### src/rtl/sprite_blitter.sv
`default_nettype none
// ============================================================================
//  Module      : sprite_blitter
//  Description : Streams one SPRITE_W x SPRITE_H sprite into a frame manager's
//                write slot. Waits for a slot offered to SOURCE_ID, latches
//                the sprite position and enable, reads the sprite ROM
//                row-major, and presents one pixel per cycle with a
//                transparency flag for colour-keyed or off-screen pixels.
//  Ports       : clk, reset               - clock, synchronous active-high reset
//                write_awaited,
//                write_source_sel         - slot offer and target source index
//                sprite_x, sprite_y,
//                sprite_enable            - sprite placement, sampled at slot start
//                rom_addr, rom_data       - sprite ROM (1-cycle read latency)
//                write_active             - pixel outputs valid this cycle
//                write_x_addr,
//                write_y_addr             - pixel coordinate
//                write_color_data,
//                write_transparent        - pixel colour, suppress-write flag
//  Revision    : 1.0 - initial release
// ============================================================================
module sprite_blitter #(
  parameter int SOURCE_ID   = 0,
  parameter int SEL_WIDTH   = 1,
  parameter int DRAW_WIDTH  = 640,
  parameter int DRAW_HEIGHT = 480,
  parameter int SPRITE_W    = 16,
  parameter int SPRITE_H    = 16,
  parameter int COLOR_DEPTH = 9,
  parameter logic [COLOR_DEPTH-1:0] TRANSPARENT_KEY = '1,
  localparam int XW   = $clog2(DRAW_WIDTH),
  localparam int YW   = $clog2(DRAW_HEIGHT),
  localparam int NPIX = SPRITE_W * SPRITE_H,
  localparam int AW   = $clog2(NPIX),
  localparam int CW   = $clog2(SPRITE_W)
) (
  input  logic                   clk,
  input  logic                   reset,
  input  logic                   write_awaited,
  input  logic [SEL_WIDTH-1:0]   write_source_sel,
  input  logic [XW-1:0]          sprite_x,
  input  logic [YW-1:0]          sprite_y,
  input  logic                   sprite_enable,
  output logic [AW-1:0]          rom_addr,
  input  logic [COLOR_DEPTH-1:0] rom_data,
  output logic                   write_active,
  output logic [XW-1:0]          write_x_addr,
  output logic [YW-1:0]          write_y_addr,
  output logic [COLOR_DEPTH-1:0] write_color_data,
  output logic                   write_transparent
);

  typedef enum logic [1:0] {
    S_ARM   = 2'd0,
    S_FETCH = 2'd1,
    S_DRAW  = 2'd2,
    S_DONE  = 2'd3
  } state_t;

  state_t          r_state;
  logic [XW-1:0]   r_lx;
  logic [YW-1:0]   r_ly;
  logic            r_len;
  logic [AW-1:0]   r_cnt;    // index of the pixel captured on the next DRAW edge

  logic            w_hit;
  logic [CW-1:0]   w_col;
  logic [AW-CW-1:0] w_row;
  logic [XW:0]     w_sum_x;  // one bit wider so off-screen sums never alias on-screen
  logic [YW:0]     w_sum_y;
  logic            w_clip;
  logic            w_key;
  logic            w_last;

  assign w_hit   = write_awaited && (write_source_sel == SEL_WIDTH'(SOURCE_ID));
  assign w_col   = r_cnt[CW-1:0];
  assign w_row   = r_cnt[AW-1:CW];
  assign w_sum_x = {1'b0, r_lx} + (XW+1)'(w_col);
  assign w_sum_y = {1'b0, r_ly} + (YW+1)'(w_row);
  assign w_clip  = (w_sum_x >= (XW+1)'(DRAW_WIDTH)) || (w_sum_y >= (YW+1)'(DRAW_HEIGHT));
  assign w_key   = (rom_data == TRANSPARENT_KEY);
  assign w_last  = (r_cnt == AW'(NPIX - 1));

  // ROM address runs two edges ahead of the captured pixel: address k is on
  // the bus during one cycle, the ROM returns it the next, and it is
  // registered onto the pixel outputs on the edge after that.
  always_ff @(posedge clk) begin
    if (reset) begin
      r_state           <= S_ARM;
      r_lx              <= '0;
      r_ly              <= '0;
      r_len             <= 1'b0;
      r_cnt             <= '0;
      rom_addr          <= '0;
      write_active      <= 1'b0;
      write_x_addr      <= '0;
      write_y_addr      <= '0;
      write_color_data  <= '0;
      write_transparent <= 1'b1;
    end else begin
      case (r_state)
        S_ARM: begin
          write_active      <= 1'b0;
          write_transparent <= 1'b1;
          rom_addr          <= '0;
          if (w_hit) begin
            r_lx    <= sprite_x;
            r_ly    <= sprite_y;
            r_len   <= sprite_enable;
            r_state <= S_FETCH;
          end
        end
        S_FETCH: begin
          r_cnt    <= '0;
          rom_addr <= AW'(1);
          r_state  <= S_DRAW;
        end
        S_DRAW: begin
          write_active     <= 1'b1;
          write_x_addr     <= w_sum_x[XW-1:0];
          write_y_addr     <= w_sum_y[YW-1:0];
          write_color_data <= rom_data;
          if (!r_len) begin
            // Disabled sprite: acknowledge the slot with one suppressed pixel.
            write_transparent <= 1'b1;
            r_state           <= S_DONE;
          end else begin
            write_transparent <= w_key || w_clip;
            rom_addr          <= r_cnt + AW'(2);
            r_cnt             <= r_cnt + AW'(1);
            if (w_last) begin
              r_state <= S_DONE;
            end
          end
        end
        S_DONE: begin
          // Hold here while the offer is still up so a stale write_awaited
          // cannot start a second burst.
          write_active      <= 1'b0;
          write_transparent <= 1'b1;
          rom_addr          <= '0;
          if (!write_awaited) begin
            r_state <= S_ARM;
          end
        end
        default: r_state <= S_ARM;
      endcase
    end
  end

endmodule
`default_nettype wire
### config.mk
export PLATFORM = ihp-sg13g2
export DESIGN_NAME = sprite_blitter
export DESIGN_NICKNAME = d
export VERILOG_FILES = /design/src/rtl/sprite_blitter.sv
export SDC_FILE = /design/constraint.sdc
export NUM_CORES = 1
export LEC_CHECK = 0
export ABC_AREA = 0
export CORE_UTILIZATION = 45
export CTS_CLUSTER_DIAMETER = 120
export DETAILED_ROUTE_END_ITERATION = 10
export DONT_BUFFER_PORTS = 1
export SETUP_SLACK_MARGIN = 0.4
export SYNTH_ARGS = -nofsm -noshare
export SYNTH_HDL_FRONTEND = slang
export SYNTH_SLANG_ARGS = --single-unit
### constraint.sdc
create_clock -name clk -period 1.1 [get_ports clk]
set_input_delay 0.11 -clock clk [delete_from_list [all_inputs] [get_ports clk]]
set_output_delay 0.11 -clock clk [all_outputs]
set_load 0.05 [all_outputs]
### ihp-sg13g2_excerpts/config.mk
# From ihp-sg13g2/config.mk (excerpt)
# The design's config.mk overrides what is set with ?=.
export DONT_USE_CELLS += \
sg13g2_lgcp_1 \
sg13g2_sighold \
sg13g2_slgcp_1 \
sg13g2_dfrbp_2
export CORE_MARGIN ?= 17.5
export PLACE_DENSITY ?= 0.65
export MIN_ROUTING_LAYER    ?= Metal2
export MAX_ROUTING_LAYER    ?= Metal5
### ihp-sg13g2_excerpts/tech.lef
# From ihp-sg13g2/lef/sg13g2_tech.lef (excerpt)
LAYER Metal1
  TYPE ROUTING ;
  DIRECTION HORIZONTAL ;
  PITCH 0.42 ;
  WIDTH 0.16 ;
END Metal1
LAYER Metal2
  TYPE ROUTING ;
  DIRECTION VERTICAL ;
  PITCH 0.48 ;
  WIDTH 0.20 ;
END Metal2
LAYER Metal3
  TYPE ROUTING ;
  DIRECTION HORIZONTAL ;
  PITCH 0.42 ;
  WIDTH 0.20 ;
END Metal3
LAYER Metal4
  TYPE ROUTING ;
  DIRECTION VERTICAL ;
  PITCH 0.48 ;
  WIDTH 0.20 ;
END Metal4
LAYER Metal5
  TYPE ROUTING ;
  DIRECTION HORIZONTAL ;
  PITCH 0.42 ;
  WIDTH 0.20 ;
END Metal5
# From ihp-sg13g2/lef/sg13g2_stdcell.lef (excerpt)
SITE CoreSite
  CLASS CORE ;
  SIZE 0.48 BY 3.78 ;
END CoreSite
### ihp-sg13g2_excerpts/setRC.tcl
# From ihp-sg13g2/setRC.tcl (excerpt)
# Resistance in kohm and capacitance in pF, per um of wire. Final timing uses extracted values instead.
set_layer_rc -layer Metal2 -resistance 2.53519E-03 -capacitance 1.69121E-04
set_layer_rc -layer Metal3 -resistance 1.54329E-03 -capacitance 1.82832E-04
set_layer_rc -layer Metal4 -resistance 6.31424E-04 -capacitance 1.66454E-04
set_layer_rc -layer Metal5 -resistance 6.84051E-04 -capacitance 8.57431E-05
set_wire_rc -signal -resistance 2.07259E-03 -capacitance 1.73072E-04
set_wire_rc -clock -resistance 2.48603E-03 -capacitance 1.44812E-04
### ihp-sg13g2_excerpts/cells.lib
/* Excerpt of the cell library that the flow read, with its values unchanged. Cells: for some kinds
   of gate, the type with the most instances after synthesis (run 1). It also covers part of the
   worst setup path after synthesis (run 1). Delay tables are given for some arcs of that path, cut
   to the rows and columns near its slews and loads. Where several tables fit an arc's edges, the
   slowest sets its delay; tables that set no delay on this path are left out. Everything else is
   left out. */
/* ihp-sg13g2/lib/sg13g2_stdcell_typ_1p20V_25C.lib */
library (sg13g2_stdcell_typ_1p20V_25C) {
  delay_model : table_lookup;
  capacitive_load_unit (1,pf);
  leakage_power_unit : "1pW";
  time_unit : "1ns";
  voltage_unit : "1V";
  input_threshold_pct_fall : 50;
  input_threshold_pct_rise : 50;
  nom_temperature : 25;
  nom_voltage : 1.2;
  output_threshold_pct_fall : 50;
  output_threshold_pct_rise : 50;
  slew_lower_threshold_pct_fall : 20;
  slew_lower_threshold_pct_rise : 20;
  slew_upper_threshold_pct_fall : 80;
  slew_upper_threshold_pct_rise : 80;
  operating_conditions (sg13g2_stdcell_typ_1p20V_25C) {
    process : 1;
    temperature : 25;
    voltage : 1.2;
  }
  lu_table_template (TIMING_DELAY_7x7ds1) {
    variable_1 : input_net_transition;
    variable_2 : total_output_net_capacitance;
  }
  cell (sg13g2_a21oi_1) {
    area : 9.072;
    cell_leakage_power : 114.477;
    pin (Y) {
      direction : "output";
      function : "!((A1*A2)+B1)";
    }
    pin (A1) {
      direction : "input";
      capacitance : 0.00301392;
      rise_capacitance : 0.00298592;
      fall_capacitance : 0.00304192;
    }
    pin (A2) {
      direction : "input";
      capacitance : 0.00304949;
      rise_capacitance : 0.00309582;
      fall_capacitance : 0.00300316;
    }
    pin (B1) {
      direction : "input";
      capacitance : 0.00287829;
      rise_capacitance : 0.0029488;
      fall_capacitance : 0.00280779;
    }
  }
  cell (sg13g2_a221oi_1) {
    area : 14.5152;
    pin (Y) {
      direction : "output";
      function : "!((A1*A2)+(B1*B2)+C1)";
      timing () {
        related_pin : "B2";
        timing_sense : negative_unate;
        timing_type : combinational;
        when : "(A1 * !A2 * B1 * !C1)";
        cell_rise (TIMING_DELAY_7x7ds1) {
          index_1 ("0.0186, 0.0966");
          index_2 ("0.001, 0.0234");
          values ( \
            "0.107336, 0.3069", \
            "0.136267, 0.33759" \
          );
        }
      }
    }
    pin (A1) {
      direction : "input";
      capacitance : 0.00296655;
      rise_capacitance : 0.00294125;
      fall_capacitance : 0.00299185;
    }
    pin (A2) {
      direction : "input";
      capacitance : 0.00300247;
      rise_capacitance : 0.00305076;
      fall_capacitance : 0.00295419;
    }
    pin (B1) {
      direction : "input";
      capacitance : 0.00292453;
      rise_capacitance : 0.00291621;
      fall_capacitance : 0.00293285;
    }
    pin (B2) {
      direction : "input";
      capacitance : 0.00302059;
      rise_capacitance : 0.00308525;
      fall_capacitance : 0.00295594;
    }
    pin (C1) {
      direction : "input";
      capacitance : 0.0028559;
      rise_capacitance : 0.00293337;
      fall_capacitance : 0.00277843;
    }
  }
  cell (sg13g2_dfrbpq_1) {
    area : 48.9888;
    cell_leakage_power : 510.516;
    pin (Q) {
      direction : "output";
      function : "IQ";
      timing () {
        related_pin : "CLK";
        timing_sense : non_unate;
        timing_type : rising_edge;
        cell_rise (TIMING_DELAY_7x7ds1) {
          index_1 ("0.0186, 0.0966, 0.174");
          index_2 ("0.001, 0.0234, 0.039");
          values ( \
            "0.156312, 0.221556, 0.264872", \
            "0.193883, 0.259702, 0.303134", \
            "0.219552, 0.28525, 0.328671" \
          );
        }
      }
    }
    pin (CLK) {
      direction : "input";
      capacitance : 0.00276968;
      rise_capacitance : 0.00296935;
      fall_capacitance : 0.00253673;
    }
    pin (D) {
      direction : "input";
      capacitance : 0.00141962;
      rise_capacitance : 0.00140953;
      fall_capacitance : 0.00142972;
    }
    pin (RESET_B) {
      direction : "input";
      capacitance : 0.00508666;
      rise_capacitance : 0.00509659;
      fall_capacitance : 0.00507838;
    }
    ff (IQ,IQN) {
      clear : "RESET_B'";
      clocked_on : "CLK";
      next_state : "D";
    }
  }
  cell (sg13g2_nand2_1) {
    area : 7.2576;
    cell_leakage_power : 81.2456;
    pin (Y) {
      direction : "output";
      function : "!(A*B)";
    }
    pin (A) {
      direction : "input";
      capacitance : 0.00288593;
      rise_capacitance : 0.00292764;
      fall_capacitance : 0.00284422;
    }
    pin (B) {
      direction : "input";
      capacitance : 0.00297812;
      rise_capacitance : 0.00309603;
      fall_capacitance : 0.0028602;
    }
  }
  cell (sg13g2_nand3_1) {
    area : 9.072;
    pin (Y) {
      direction : "output";
      function : "!(A*B*C)";
      timing () {
        related_pin : "B";
        timing_sense : negative_unate;
        timing_type : combinational;
        cell_fall (TIMING_DELAY_7x7ds1) {
          index_1 ("0.0186, 0.0966");
          index_2 ("0.001, 0.0234");
          values ( \
            "0.0533148, 0.188643", \
            "0.0793009, 0.223065" \
          );
        }
      }
    }
    pin (A) {
      direction : "input";
      capacitance : 0.00287977;
      rise_capacitance : 0.00291574;
      fall_capacitance : 0.0028438;
    }
    pin (B) {
      direction : "input";
      capacitance : 0.00300949;
      rise_capacitance : 0.00311491;
      fall_capacitance : 0.00290407;
    }
    pin (C) {
      direction : "input";
      capacitance : 0.00297917;
      rise_capacitance : 0.00310025;
      fall_capacitance : 0.00285809;
    }
  }
  cell (sg13g2_o21ai_1) {
    area : 9.072;
    pin (Y) {
      direction : "output";
      function : "!((A1+A2)*B1)";
      timing () {
        related_pin : "A1";
        timing_sense : negative_unate;
        timing_type : combinational;
        cell_rise (TIMING_DELAY_7x7ds1) {
          index_1 ("0.0186, 0.0966, 0.174");
          index_2 ("0.001, 0.0234");
          values ( \
            "0.0668415, 0.223627", \
            "0.0953483, 0.256032", \
            "0.113884, 0.283765" \
          );
        }
      }
    }
    pin (A1) {
      direction : "input";
      capacitance : 0.00337155;
      rise_capacitance : 0.00346418;
      fall_capacitance : 0.00327892;
    }
    pin (A2) {
      direction : "input";
      capacitance : 0.0033406;
      rise_capacitance : 0.00352754;
      fall_capacitance : 0.00315366;
    }
    pin (B1) {
      direction : "input";
      capacitance : 0.00320963;
      rise_capacitance : 0.00329962;
      fall_capacitance : 0.00311964;
    }
  }
}
Yosys cells after proc, flatten, opt, wreduce, memory -nomap -nowiden
Index checks and enable logic that the tools add are counted.
{"block": "word_totals", "register_bits": 68, "latch_bits": 0, "mem_bits_rw": 0, "romBits": 0, "in_bits": 33, "out_inout_bits": 38, "elab_cells": 49, "n_memories": 0}
{"block": "classes", "n_addsub": 4, "multipliers": 0, "div": 0, "order_cmp": 2, "n_eq_ne": 9, "shift": 0, "muxes": 12, "bitwise_logic": 1, "n_reduce_logical": 10}
{"operator": "$pmux 8 s3", "n": 1}
{"operator": "$mux 8", "n": 2}
{"operator": "$pmux 8 s2", "n": 1}
{"operator": "$add 10x4->11", "n": 1}
{"operator": "$ge 11x10->1 const B", "n": 1}
{"operator": "$add 9x4->10", "n": 1}
{"operator": "$ge 10x9->1 const B", "n": 1}
{"operator": "$eq 9x9->1 const B", "n": 1}
{"operator": "$add 8x1->8 const B", "n": 1}
{"operator": "$add 8x2->8 const B", "n": 1}
{"operator": "$eq 8x8->1 const B", "n": 1}
{"operator": "$mux 2", "n": 4}
{"operator": "$pmux 2 s4", "n": 1}
{"operator": "$ne 2x2->1 const B", "n": 3}
{"operator": "$eq 2x2->1 const B", "n": 2}
{"operator": "$pmux 1 s2", "n": 2}
{"operator": "$reduce_and 2->1", "n": 2}
{"operator": "$reduce_bool 2->1", "n": 2}
{"operator": "$ne 3x3->1 const B", "n": 1}
{"operator": "$reduce_and 3->1", "n": 1}
{"operator": "$eq 2x1->1 const B", "n": 1}
{"operator": "$logic_not 2->1", "n": 1}
{"operator": "$logic_or 1x1->1", "n": 2}
{"operator": "$reduce_or 2->1", "n": 1}
{"operator": "other kinds (3)", "n": 3}

Depth between registers and ports, before layout
Gate-level depths: netlist (run 1).
{"block": "depth", "depth_word": 6, "depth_mapped": 7}

Worst setup path before layout (run 1)
OpenSTA, ideal clock, no wires.
{"block": "synth_path", "path_kind": "register -> register", "startpoint": "register r_cnt[5]", "endpoint": "register write_y_addr[8]", "setup_time_ns": 0.120, "t_arrival_ns": 1.025, "required_time_ns": 0.980, "path_slack_ns": -0.045, "path_stages_with_launch": 8, "path_buffers": 2, "cell_sequence": "dfrbpq_1 > buf_16 > nand3_1 > a221oi_1 > o21ai_1 > buf_4 > o21ai_1 > and4_1"}
{"block": "synth_via", "elab_chain_cells": 1}
{"item": "start: declaration", "line_no": "64", "rtl": "logic [AW-1:0] r_cnt;"}
{"item": "start signal: assignment", "line_no": "130", "rtl": "r_cnt <= r_cnt + AW'(1);"}
{"item": "$add 9x4->10", "line_no": "79", "rtl": "assign w_sum_y = {1'b0, r_ly} + (YW+1)'(w_row);"}
{"item": "end signal: assignment", "line_no": "121", "rtl": "write_y_addr <= w_sum_y[YW-1:0];"}
{"item": "end: declaration", "line_no": "48", "rtl": "output logic [YW-1:0] write_y_addr,"}
No other way between the ends.
A chain may end at the register's enable or synchronous reset.

Final worst setup path (run 1)
Ends and elaborated chain as after synthesis.

Use of the excerpt's cells after synthesis (run 1)
{"lib_cell": "nand2_1", "n": 86, "total_area_um2": 624.2}
{"lib_cell": "dfrbpq_1", "n": 68, "total_area_um2": 3331.2}
{"lib_cell": "a21oi_1", "n": 63, "total_area_um2": 571.5}
{"lib_cell": "o21ai_1", "n": 23, "total_area_um2": 208.7}
{"lib_cell": "nand3_1", "n": 14, "total_area_um2": 127.0}
{"lib_cell": "a221oi_1", "n": 1, "total_area_um2": 14.5}
{"lib_cell": "other types (24)", "n": 183, "total_area_um2": 1883.1}
{"lib_cell": "all cells", "n": 438, "total_area_um2": 6760.2}

Cell delays on the worst setup path before layout (run 1)
OpenSTA, ideal clock, no wires.
{"block": "synth_launch", "path_kind": "register -> register", "launch_clk_at_ns": 0.0000}
{"lib_cell": "dfrbpq_1", "pins": "CLK to Q", "edges": "rise to rise", "input_slew_ns": 0.0000, "fanout": 1, "load_cap_pF": 0.0173, "cell_delay_ns": 0.1948}
{"lib_cell": "buf_16", "pins": "A to X", "edges": "rise to rise", "input_slew_ns": 0.0798, "fanout": 10, "load_cap_pF": 0.0343, "cell_delay_ns": 0.0922}
{"lib_cell": "nand3_1", "pins": "B to Y", "edges": "rise to fall", "input_slew_ns": 0.0253, "fanout": 2, "load_cap_pF": 0.0060, "cell_delay_ns": 0.0857}
{"lib_cell": "a221oi_1", "pins": "B2 to Y", "edges": "fall to rise", "input_slew_ns": 0.0771, "fanout": 2, "load_cap_pF": 0.0091, "cell_delay_ns": 0.2018}
{"lib_cell": "o21ai_1", "pins": "A1 to Y", "edges": "rise to fall", "input_slew_ns": 0.1836, "fanout": 1, "load_cap_pF": 0.0036, "cell_delay_ns": 0.1046}
{"lib_cell": "buf_4", "pins": "A to X", "edges": "fall to fall", "input_slew_ns": 0.0598, "fanout": 10, "load_cap_pF": 0.0303, "cell_delay_ns": 0.1027}
{"lib_cell": "o21ai_1", "pins": "A1 to Y", "edges": "fall to rise", "input_slew_ns": 0.0388, "fanout": 1, "load_cap_pF": 0.0025, "cell_delay_ns": 0.0850}
{"lib_cell": "and4_1", "pins": "C to X", "edges": "rise to rise", "input_slew_ns": 0.0750, "fanout": 1, "load_cap_pF": 0.0014, "cell_delay_ns": 0.1576}
{"block": "synth_capture", "t_arrival_ns": 1.0246, "required_time_ns": 0.9796, "path_slack_ns": -0.0450}

==> results.json, run 1 <==
{
  "ys_seq_area_share_pct": 49.3,
  "wire_per_inst_um": 23.5,
  "io_buffers": 0,
  "grt_pass1_wl_um": 22800,
  "violations": "hold timing, fanout limit, setup timing",
  "crit_path_start_kind": "register",
  "final_common_cell": "buf_8",
  "cts.sink_count": 68,
  "place_congestion": 0.468,
  "drt_iter0_markers": 224,
  "fp.dieArea_sq_um": 24800,
  "nWellTaps": 0,
  "drv_fanout": 1,
  "track_usage_pct": 8.15,
  "clock_latency_ps": 340,
  "slew_viol_final": 0,
  "cap_violations": 0,
  "cellPowerDensity_nw_per_um2": 597,
  "final_cell_area_sq_um": 10500,
  "holdWs_ps": -177,
  "r2r_start": "r_cnt[5]",
  "syn_inst": 438,
  "viasPerCell": 5.50,
  "dr.pass1.iters": 4,
  "setup_violations": 6,
  "ys_ff_latch": 68,
  "syn2layout_area_growth_pct": 55.0,
  "overflow": 0,
  "dieHeight_um": 158,
  "antenna_left": 0,
  "antenna_found_initial": 0,
  "yosysUniqueCellTypes": 30,
  "setup_slack_ps": -71.5,
  "min_path_type": "primary input to register",
  "diodes": 0,
  "h-tree-depth": 4,
  "crit_arrival_ps": 1390,
  "drc": 0,
  "rsz0062_at_grt": "true",
  "placed_area_sq_um": 7840,
  "end_kind": "register",
  "period_needed_ps": 1170,
  "final-hold-violation-count": 52,
  "worst_slew_pin_slew_ps": 195,
  "routed_wl_um": 15600,
  "cts_tree": "done",
  "status": "finished, violations left",
  "core-area_sq_um": 14700,
  "max_clock_freq_mhz": 854,
  "cts_buffers": 17,
  "timing.final.crit_share_pct": 107,
  "cts_buffer_depth": 2,
  "fin_worst_skew_ps": 6.13,
  "cp-startpoint": "r_cnt[5]",
  "dp.final_hpwl_um": 10200,
  "tns_ps": -282,
  "maxSlewHeadroom_pct": 92.2,
  "crit_required_ps": 1320,
  "clk_pin_slew_ps": 40,
  "grt_max_degree": 56,
  "leakage_nw": 365,
  "worstPathMaxFanout": 8,
  "grt_pass1_vias": 3637,
  "start_util_pct": 45.8,
  "syn-cell-area_sq_um": 6760,
  "ioPinCount": 71,
  "dr_total_vias": 3644,
  "drive_gt1_share_pct": 39.2,
  "mostFrequentLayoutCells": "buf_8 (69), tiehi (68), buf_1 (65)",
  "ir_drop_mv": 36.0,
  "core.rowCount": 32,
  "critPathKind": "register to register",
  "nNetsFinal": 683,
  "yosys_warnings": 1,
  "clockRootBuffer": "buf_4",
  "die_w_um": 158,
  "min-delay-start": "reset",
  "syn_area_per_cell_sq_um": 15.4
}
## report_power, final
part	switching [mW]	internal [mW]
clock network	0.762	1.16
logic	0.344	0.404
registers	0.101	3.49
total	1.21	5.05
## sequential cells by signal, indices dropped and copies added (netlist names)
| signal | count |
|---|---|
| write_transparent | 1 |
| r_lx | 10 |
| r_ly | 9 |
| write_y_addr | 9 |
| write_active | 1 |
| rom_addr | 8 |
| r_cnt | 8 |
| write_x_addr | 10 |
| write_color_data | 9 |
| r_state | 2 |
| r_len | 1 |
## repair_timing
action	in CTS	in global routing
endpoints found under the setup margin	106	106
setup buffers	49	21
gates resized for setup	202	70
hold endpoints to repair	52	51
pin swaps	26	45
hold buffers	4	2
## layer usage
metal / vias to the layer above / wire length, um / GRT usage [%] / share of wire, %
Metal1: 1919 / - / - / -
Metal2: 1583 / 8620 / 21.8 / 55
Metal3: 139 / 5970 / 11.6 / 38
Metal4: 3 / 969 / 0.349 / 6.2
Metal5: - / 12 / 0 / 0.077
## final timing paths
path	endpoint	slack [ps]	cells past startpoint
setup / recovery	write_y_addr[8]	-70	6
hold / removal	write_color_data[5]	-180	1
setup reg to reg	write_y_addr[8]	-70	6
hold reg to reg	r_ly[0]	320	2
## stage by stage
step	util, %	worst slack (ps)	power (mW)	cells
after floorplan	-	38.4	3.96	505
after global placement	53.2	10.8	4.01	555
after detailed placement	53.2	-36.7	4.02	555
after CTS	66.6	-40.0	6.20	640
after global routing	71.1	-170	6.46	663
final	71.1	-71.5	6.26	663
## worst max-delay path, stage by stage (launching register included)
cell and delay (ps):
dfrbpq_2 200, nand3_1 110, a221oi_1 210, o21ai_1 140, buf_4 120, o21ai_1 100, and4_1 160
## cells by family (layout without fill, tap and decap cells)
family	Yosys count	after routing	share of synthesized area (%)
compound gates	97	97	13.5
xor+xnor	22	22	4.72
buf+inv	42	200	5.82
flops	68	68	49.3
other cells	1	68	0.107
simple gates	208	208	26.6
## Yosys cell counts (all sizes together)
master,count,area share [%]
nand2,86,9.2
dfrbpq,68,49
a21oi,63,8.5
buf,32,5.0
nor2,26,2.8
o21ai,23,3.1
xnor2,16,3.4
and2,15,2.0
nand3,14,1.9
nor3,14,1.9
nand2b,11,1.5
inv,10,0.81
and4,8,1.7
nand4,8,1.3
nor4,8,1.3
a22oi,6,0.96
xor2,6,1.3
nor2b,5,0.67
a21o,4,0.75
and3,4,0.75
or3,4,0.75
nand3b,2,0.38
or2,2,0.27
a221oi,1,0.21
or4,1,0.21
tiehi,1,0.11
## area by class of cell
class                      count  area, sq um
inverter                      10         81.6
clock buffer                  20          414
sequential                    68         3420
fill                         650         4270
multi-input combinational    327         3530
tie                           68          494
timing repair buffer         158         2470
clock inverter                12         65.3
Note: power is estimated with default switching activity, not from simulation.
==> run 2, diff against run 1 <==
--- a/config.mk
+++ b/config.mk
@@ -6,6 +6,7 @@
 export NUM_CORES = 1
 export LEC_CHECK = 0
 export ABC_AREA = 0
+export CORE_MARGIN = 18
 export CORE_UTILIZATION = 45
 export CTS_CLUSTER_DIAMETER = 120
 export DETAILED_ROUTE_END_ITERATION = 10
==> run 2 against run 1 <==
  * The run still ends with hold timing, fanout limit, setup timing unresolved
  * Critical endpoint is now r_cnt[0]
  * First-iteration DRC count down 12%
  * Clock skew about the same
  * Power up 0.45%
==> results.json, run 2 (synthesis gave the netlist of run 1 again) <==
{
  "status": "finished, violations left",
  "violations": "hold timing, fanout limit, setup timing",
  "critPathMostFrequentCell": "buf_8",
  "critical-path-slowest-cell": "dfrbpq_2",
  "dp.final_hpwl_um": 9850,
  "crit_arrival_ps": 1340,
  "setup_violations": 6,
  "dr.pass1.iters": 4,
  "dp_cells": 560,
  "nNetsFinal": 690,
  "leakage_nw": 366,
  "slowest_delay_ps": 240,
  "cellPowerDensity_nw_per_um2": 595,
  "clkPwrFrac_pct": 30.5,
  "crit_required_ps": 1310,
  "grt_pass1_vias": 3547,
  "die_w_um": 159,
  "fp.dieArea_sq_um": 25100,
  "internal_power_mw": 5.08,
  "final_common_cell": "buf_1",
  "overflow": 0,
  "antenna_found_initial": 0,
  "place_congestion": 0.509,
  "holdWs_ps": -176,
  "period_needed_ps": 1130,
  "swShare_pct": 19.3,
  "cts_tree": "done",
  "worst_slew_pin_slew_ps": 203,
  "syn2layout_area_growth_pct": 56.4,
  "crit_path_start_kind": "register",
  "largestRegisters": "r_lx x10, write_x_addr x10",
  "final-hold-violation-count": 52,
  "drive_gt1_share_pct": 38.5,
  "instances_no_fill": 670,
  "grt_max_degree": 56,
  "track_usage_pct": 7.65,
  "cts_buffers": 17,
  "drc": 0,
  "clock_latency_ps": 340,
  "wire_per_inst_um": 23.1,
  "slew_viol_final": 0,
  "cts.sink_count": 68,
  "pwr-share-seq_pct": 57.2,
  "antenna_left": 0,
  "maxSlewHeadroom_pct": 91.9,
  "setup_slack_ps": -28.2,
  "start_util_pct": 45.8,
  "clockRootBuffer": "buf_4",
  "switching_power_mw": 1.21,
  "wl_metal2_um": 8660,
  "max_clock_freq_mhz": 886,
  "diodes": 0,
  "dr_total_vias": 3695,
  "fin_worst_skew_ps": 6.06,
  "viasPerCell": 5.51,
  "combinationalPowerShare_pct": 12.2,
  "worstPathMaxFanout": 6,
  "cp_cell_sequence": "buf_8 -> buf_8 -> buf_16 -> inv_8 -> nand3_1 -> o21ai_1 -> a22oi_1 -> nor2_1",
  "dieHeight_um": 159,
  "end_kind": "register",
  "mostFrequentLayoutCells": "buf_1 (76), buf_8 (68), tiehi (68)",
  "core.rowCount": 32,
  "min_path_type": "primary input to register",
  "drt_iter0_markers": 198,
  "core-area_sq_um": 14700,
  "drv_fanout": 1,
  "io_buffers": 0,
  "h-tree-depth": 4,
  "ir_drop_mv": 14.4,
  "wl_metal4_um": 643,
  "routed_wl_um": 15500,
  "nWellTaps": 0,
  "critPathKind": "register to register",
  "timing.final.crit_share_pct": 103,
  "wl_metal3_um": 6150,
  "ioPinCount": 71,
  "clk_pin_slew_ps": 40,
  "dp_slack_ps": -57.3,
  "grt_pass1_wl_um": 22400,
  "cts_buffer_depth": 2,
  "cap_violations": 0,
  "rsz0062_at_grt": "true"
}
==> run 2: critical path, delay by kind of cell, from the launching register on <==
kind                   cells  cell delay [ps]
AO/OA/AOI/OAI              2              280
buffers and inverters      4              270
flip-flops                 1              240
AND/OR/NAND/NOR            2              210
==> run 2: path summary, 6_finish.rpt <==
kind	from	cells past startpoint	slack, ps	to
setup / recovery	r_state[0]	8	-30	r_cnt[0]
hold / removal	reset	1	-180	write_color_data[8]
setup reg to reg	r_state[0]	8	-30	r_cnt[0]
hold reg to reg	write_x_addr[1]	2	330	write_x_addr[1]
==> run 2: final cells by class <==
| type | count | area, sq um |
|---|---|---|
| Sequential cell | 68 | 3420 |
| Timing Repair Buffer | 165 | 2580 |
| Inverter | 10 | 81.6 |
| Multi-Input combinational cell | 327 | 3520 |
| Clock inverter | 12 | 65.3 |
| Clock buffer | 20 | 414 |
| Fill cell | 640 | 4170 |
| Tie cell | 68 | 494 |
==> run 2: metrics by stage <==
step / instance area (sq um) / hold slack (ps) / util (%) / total power [mW] / TNS (ps)
2_1_floorplan: 7710 / 213 / - / 3.96 / 0
3_3_place_gp: 7850 / 184 / 53.2 / 4.00 / -44.6
3_5_place_dp: 7850 / 187 / 53.2 / 4.01 / -150
4_1_cts: 9730 / -171 / 66.0 / 6.17 / -122
5_1_grt: 10600 / -195 / 71.7 / 6.50 / -935
6_report: 10600 / -176 / 71.7 / 6.29 / -87.1
==> run 2: what timing repair did <==
action / CTS / global route
pin swaps: 19 / 47
hold endpoints to repair: 52 / 51
endpoints found under the setup margin: 106 / 106
resized for setup: 196 / 81
hold buffers: 3 / 1
cloned: 0 / 0
setup buffers: 47 / 27
==> run 2: layer usage <==
metal / up-vias / share of wire, % / GRT usage [%]
Metal5: - / 0 / 0
Metal3: 111 / 40 / 11.6
Metal4: 0 / 4.2 / 0
Metal2: 1655 / 56 / 20.1
Metal1: 1929 / - / -
==> run 2: power by group through the flow <==
stage	combinational [mW]	clock, mW	sequential, mW
floorplan	0.324	0	3.64
global placement	0.398	0	3.60
detailed placement	0.403	0	3.61
CTS	0.620	1.95	3.60
global route	0.828	2.07	3.60
finish	0.770	1.92	3.60
==> run 3, diff against run 2 <==
--- a/config.mk
+++ b/config.mk
@@ -11,6 +11,7 @@
 export CTS_CLUSTER_DIAMETER = 120
 export DETAILED_ROUTE_END_ITERATION = 10
 export DONT_BUFFER_PORTS = 1
+export MAX_ROUTING_LAYER = Metal4
 export SETUP_SLACK_MARGIN = 0.4
 export SYNTH_ARGS = -nofsm -noshare
 export SYNTH_HDL_FRONTEND = slang
==> run 3 against run 2 <==
  * The run still ends with hold timing, fanout limit, setup timing unresolved
  * Register-to-register slack about the same
  * Clock-buffer cell count stayed put
  * Final cell count shrank 0.45%
  * Core utilization down 0.75 points
  * Sequential cell count unchanged
  * Sequential power about the same
  * First-iteration DRC count increased by 18%
  * Combinational power decreased by 4.8%
  * Via count down 1.1%
  * Sequential share of layout area rose by 0.36 points
  * Setup slack worse by 2.6 ps
  * Hold slack improved by 0.58 ps
  * Critical path type unchanged
  * Largest power group unchanged
  * Highest routed layer unchanged
==> results.json, run 3 (synthesis gave the netlist of run 1 again) <==
{
  "internal_power_mw": 5.05,
  "rr_worst_depth": 8,
  "slowest_delay_ps": 190,
  "clk_pin_slew_ps": 40,
  "clock_latency_ps": 340,
  "holdWs_ps": -175,
  "timing.final.crit_share_pct": 103,
  "critPathBufInv": 3,
  "min_to": "write_color_data[8]",
  "clockRootBuffer": "buf_4",
  "period_needed_ps": 1130,
  "slew_viol_final": 0,
  "worstPathMaxFanout": 3,
  "worstReg2RegEnd": "write_y_addr[5]",
  "antenna_found_initial": 0,
  "placed_area_sq_um": 7850,
  "final-hold-violation-count": 53,
  "h-tree-depth": 4,
  "clkPwrFrac_pct": 30.6,
  "largestRegisters": "r_lx x10, write_x_addr x10",
  "min-delay-start": "reset",
  "swShare_pct": 19.1,
  "r2r_start": "r_ly[0]",
  "fp.dieArea_sq_um": 25100,
  "setup_slack_ps": -30.8,
  "viasPerCell": 5.48,
  "dr.pass1.iters": 4,
  "drive_gt1_share_pct": 37.8,
  "switching_power_mw": 1.19,
  "path_delay_family": "compound AO/OA/AOI/OAI gates",
  "cts_buffer_depth": 2,
  "seq_area_sq_um": 3430,
  "ioPinCount": 71,
  "critical-path-slowest-cell": "dfrbpq_2",
  "dieHeight_um": 159,
  "rsz0062_at_grt": "true",
  "crit_required_ps": 1310,
  "dp.final_hpwl_um": 9850,
  "pwr-share-seq_pct": 57.7,
  "end_kind": "register",
  "drv_fanout": 1,
  "drc": 0,
  "tns_ps": -53.0,
  "wl_metal2_um": 8240,
  "fin_util_pct": 71.0,
  "core-area_sq_um": 14700,
  "crit_arrival_ps": 1340,
  "nNetsFinal": 687,
  "routed_wl_um": 14900,
  "multiInputGateArea_sq_um": 3510,
  "r2r_setup_slack_ps": -30,
  "cts_tree": "done",
  "nWellTaps": 0,
  "maxSlewHeadroom_pct": 92.3,
  "cts.sink_count": 68,
  "fin_worst_skew_ps": 4.96,
  "place_congestion": 0.635,
  "crit_cells": 8,
  "cts_buffers": 17,
  "worst_slew_pin_slew_ps": 192,
  "status": "finished, violations left",
  "syn2layout_area_growth_pct": 54.8,
  "wire_per_inst_um": 22.4,
  "grt_pass1_wl_um": 22500,
  "track_usage_pct": 10.7,
  "grt_pass1_vias": 3584,
  "overflow": 0,
  "die_w_um": 159,
  "final_common_cell": "buf_1",
  "crit_path_start_kind": "register",
  "io_buffers": 0,
  "cellPowerDensity_nw_per_um2": 597,
  "dp_slack_ps": -57.3,
  "violations": "hold timing, fanout limit, setup timing",
  "combinationalPowerShare_pct": 11.7,
  "fillers": 654,
  "hold_path_depth": 1,
  "dr_total_vias": 3653,
  "ir_drop_mv": 8.05,
  "critPathKind": "register to register",
  "final_cell_area_sq_um": 10500,
  "wl_metal4_um": 594,
  "mostFrequentLayoutCells": "buf_1 (78), tiehi (68), buf_8 (67)",
  "critPathMostFrequentCell": "buf_1",
  "core.rowCount": 32,
  "drt_iter0_markers": 233,
  "diodes": 0,
  "setup_violations": 2,
  "grt_max_degree": 56,
  "min_path_type": "primary input to register",
  "start_util_pct": 45.8,
  "max_clock_freq_mhz": 884,
  "leakage_nw": 368,
  "antenna_left": 0,
  "wl_metal3_um": 6100,
  "cp_cell_sequence": "a21oi_1 -> a221oi_1 -> o21ai_1 -> buf_1 -> buf_1 -> buf_2 -> nand4_1 -> nand3_1",
  "cap_violations": 0
}
-- run 3: how the worst max path moves through the flow --
stage	start	end	slack (ps)
after global placement	r_cnt[4]	write_y_addr[7]	-20
final	r_ly[0]	write_y_addr[5]	-30
after CTS	r_ly[0]	write_y_addr[7]	-30
after floorplan	r_cnt[5]	write_y_addr[7]	40
after global routing	r_cnt[6]	write_transparent	-110
after detailed placement	r_cnt[4]	write_y_addr[7]	-60
-- run 3: what timing repair did --
item	CTS	global route
endpoints found under the hold margin	52	51
hold buffers	3	1
setup buffers	47	24
endpoints found under the setup margin	106	106
gates resized for setup	196	73
pin swaps	19	41
-- run 3: layout make-up --
cell class	instances	share of cell area (%)
inverter	10	0.763
multi-input combinational	327	33.6
timing repair buffer	162	23.6
tie	68	4.72
clock buffer	20	3.95
sequential	68	32.7
clock inverter	12	0.624
-- run 3: per-layer routing --
metal	vias up	GRT usage [%]	part of all wire (%)
Metal5	-	-	0
Metal2	1614	20.0	55
Metal4	0	0	4.0
Metal3	115	11.7	41
Metal1	1924	-	-
-- run 3: through the flow --
step	std cells	power, mW	hold WS, ps
floorplan	505	3.96	213
global placement	560	4.00	184
detailed placement	560	4.01	187
CTS	642	6.17	-171
global route	667	6.45	-197
finish	667	6.24	-175
-- run 3: power by group through the flow --
stage | clock network [mW] | logic [mW] | registers, mW
after CTS | 1.95 | 0.620 | 3.60
after floorplan | 0 | 0.324 | 3.64
after global routing | 2.06 | 0.790 | 3.61
after global placement | 0 | 0.398 | 3.60
after detailed placement | 0 | 0.403 | 3.61
final | 1.91 | 0.733 | 3.60
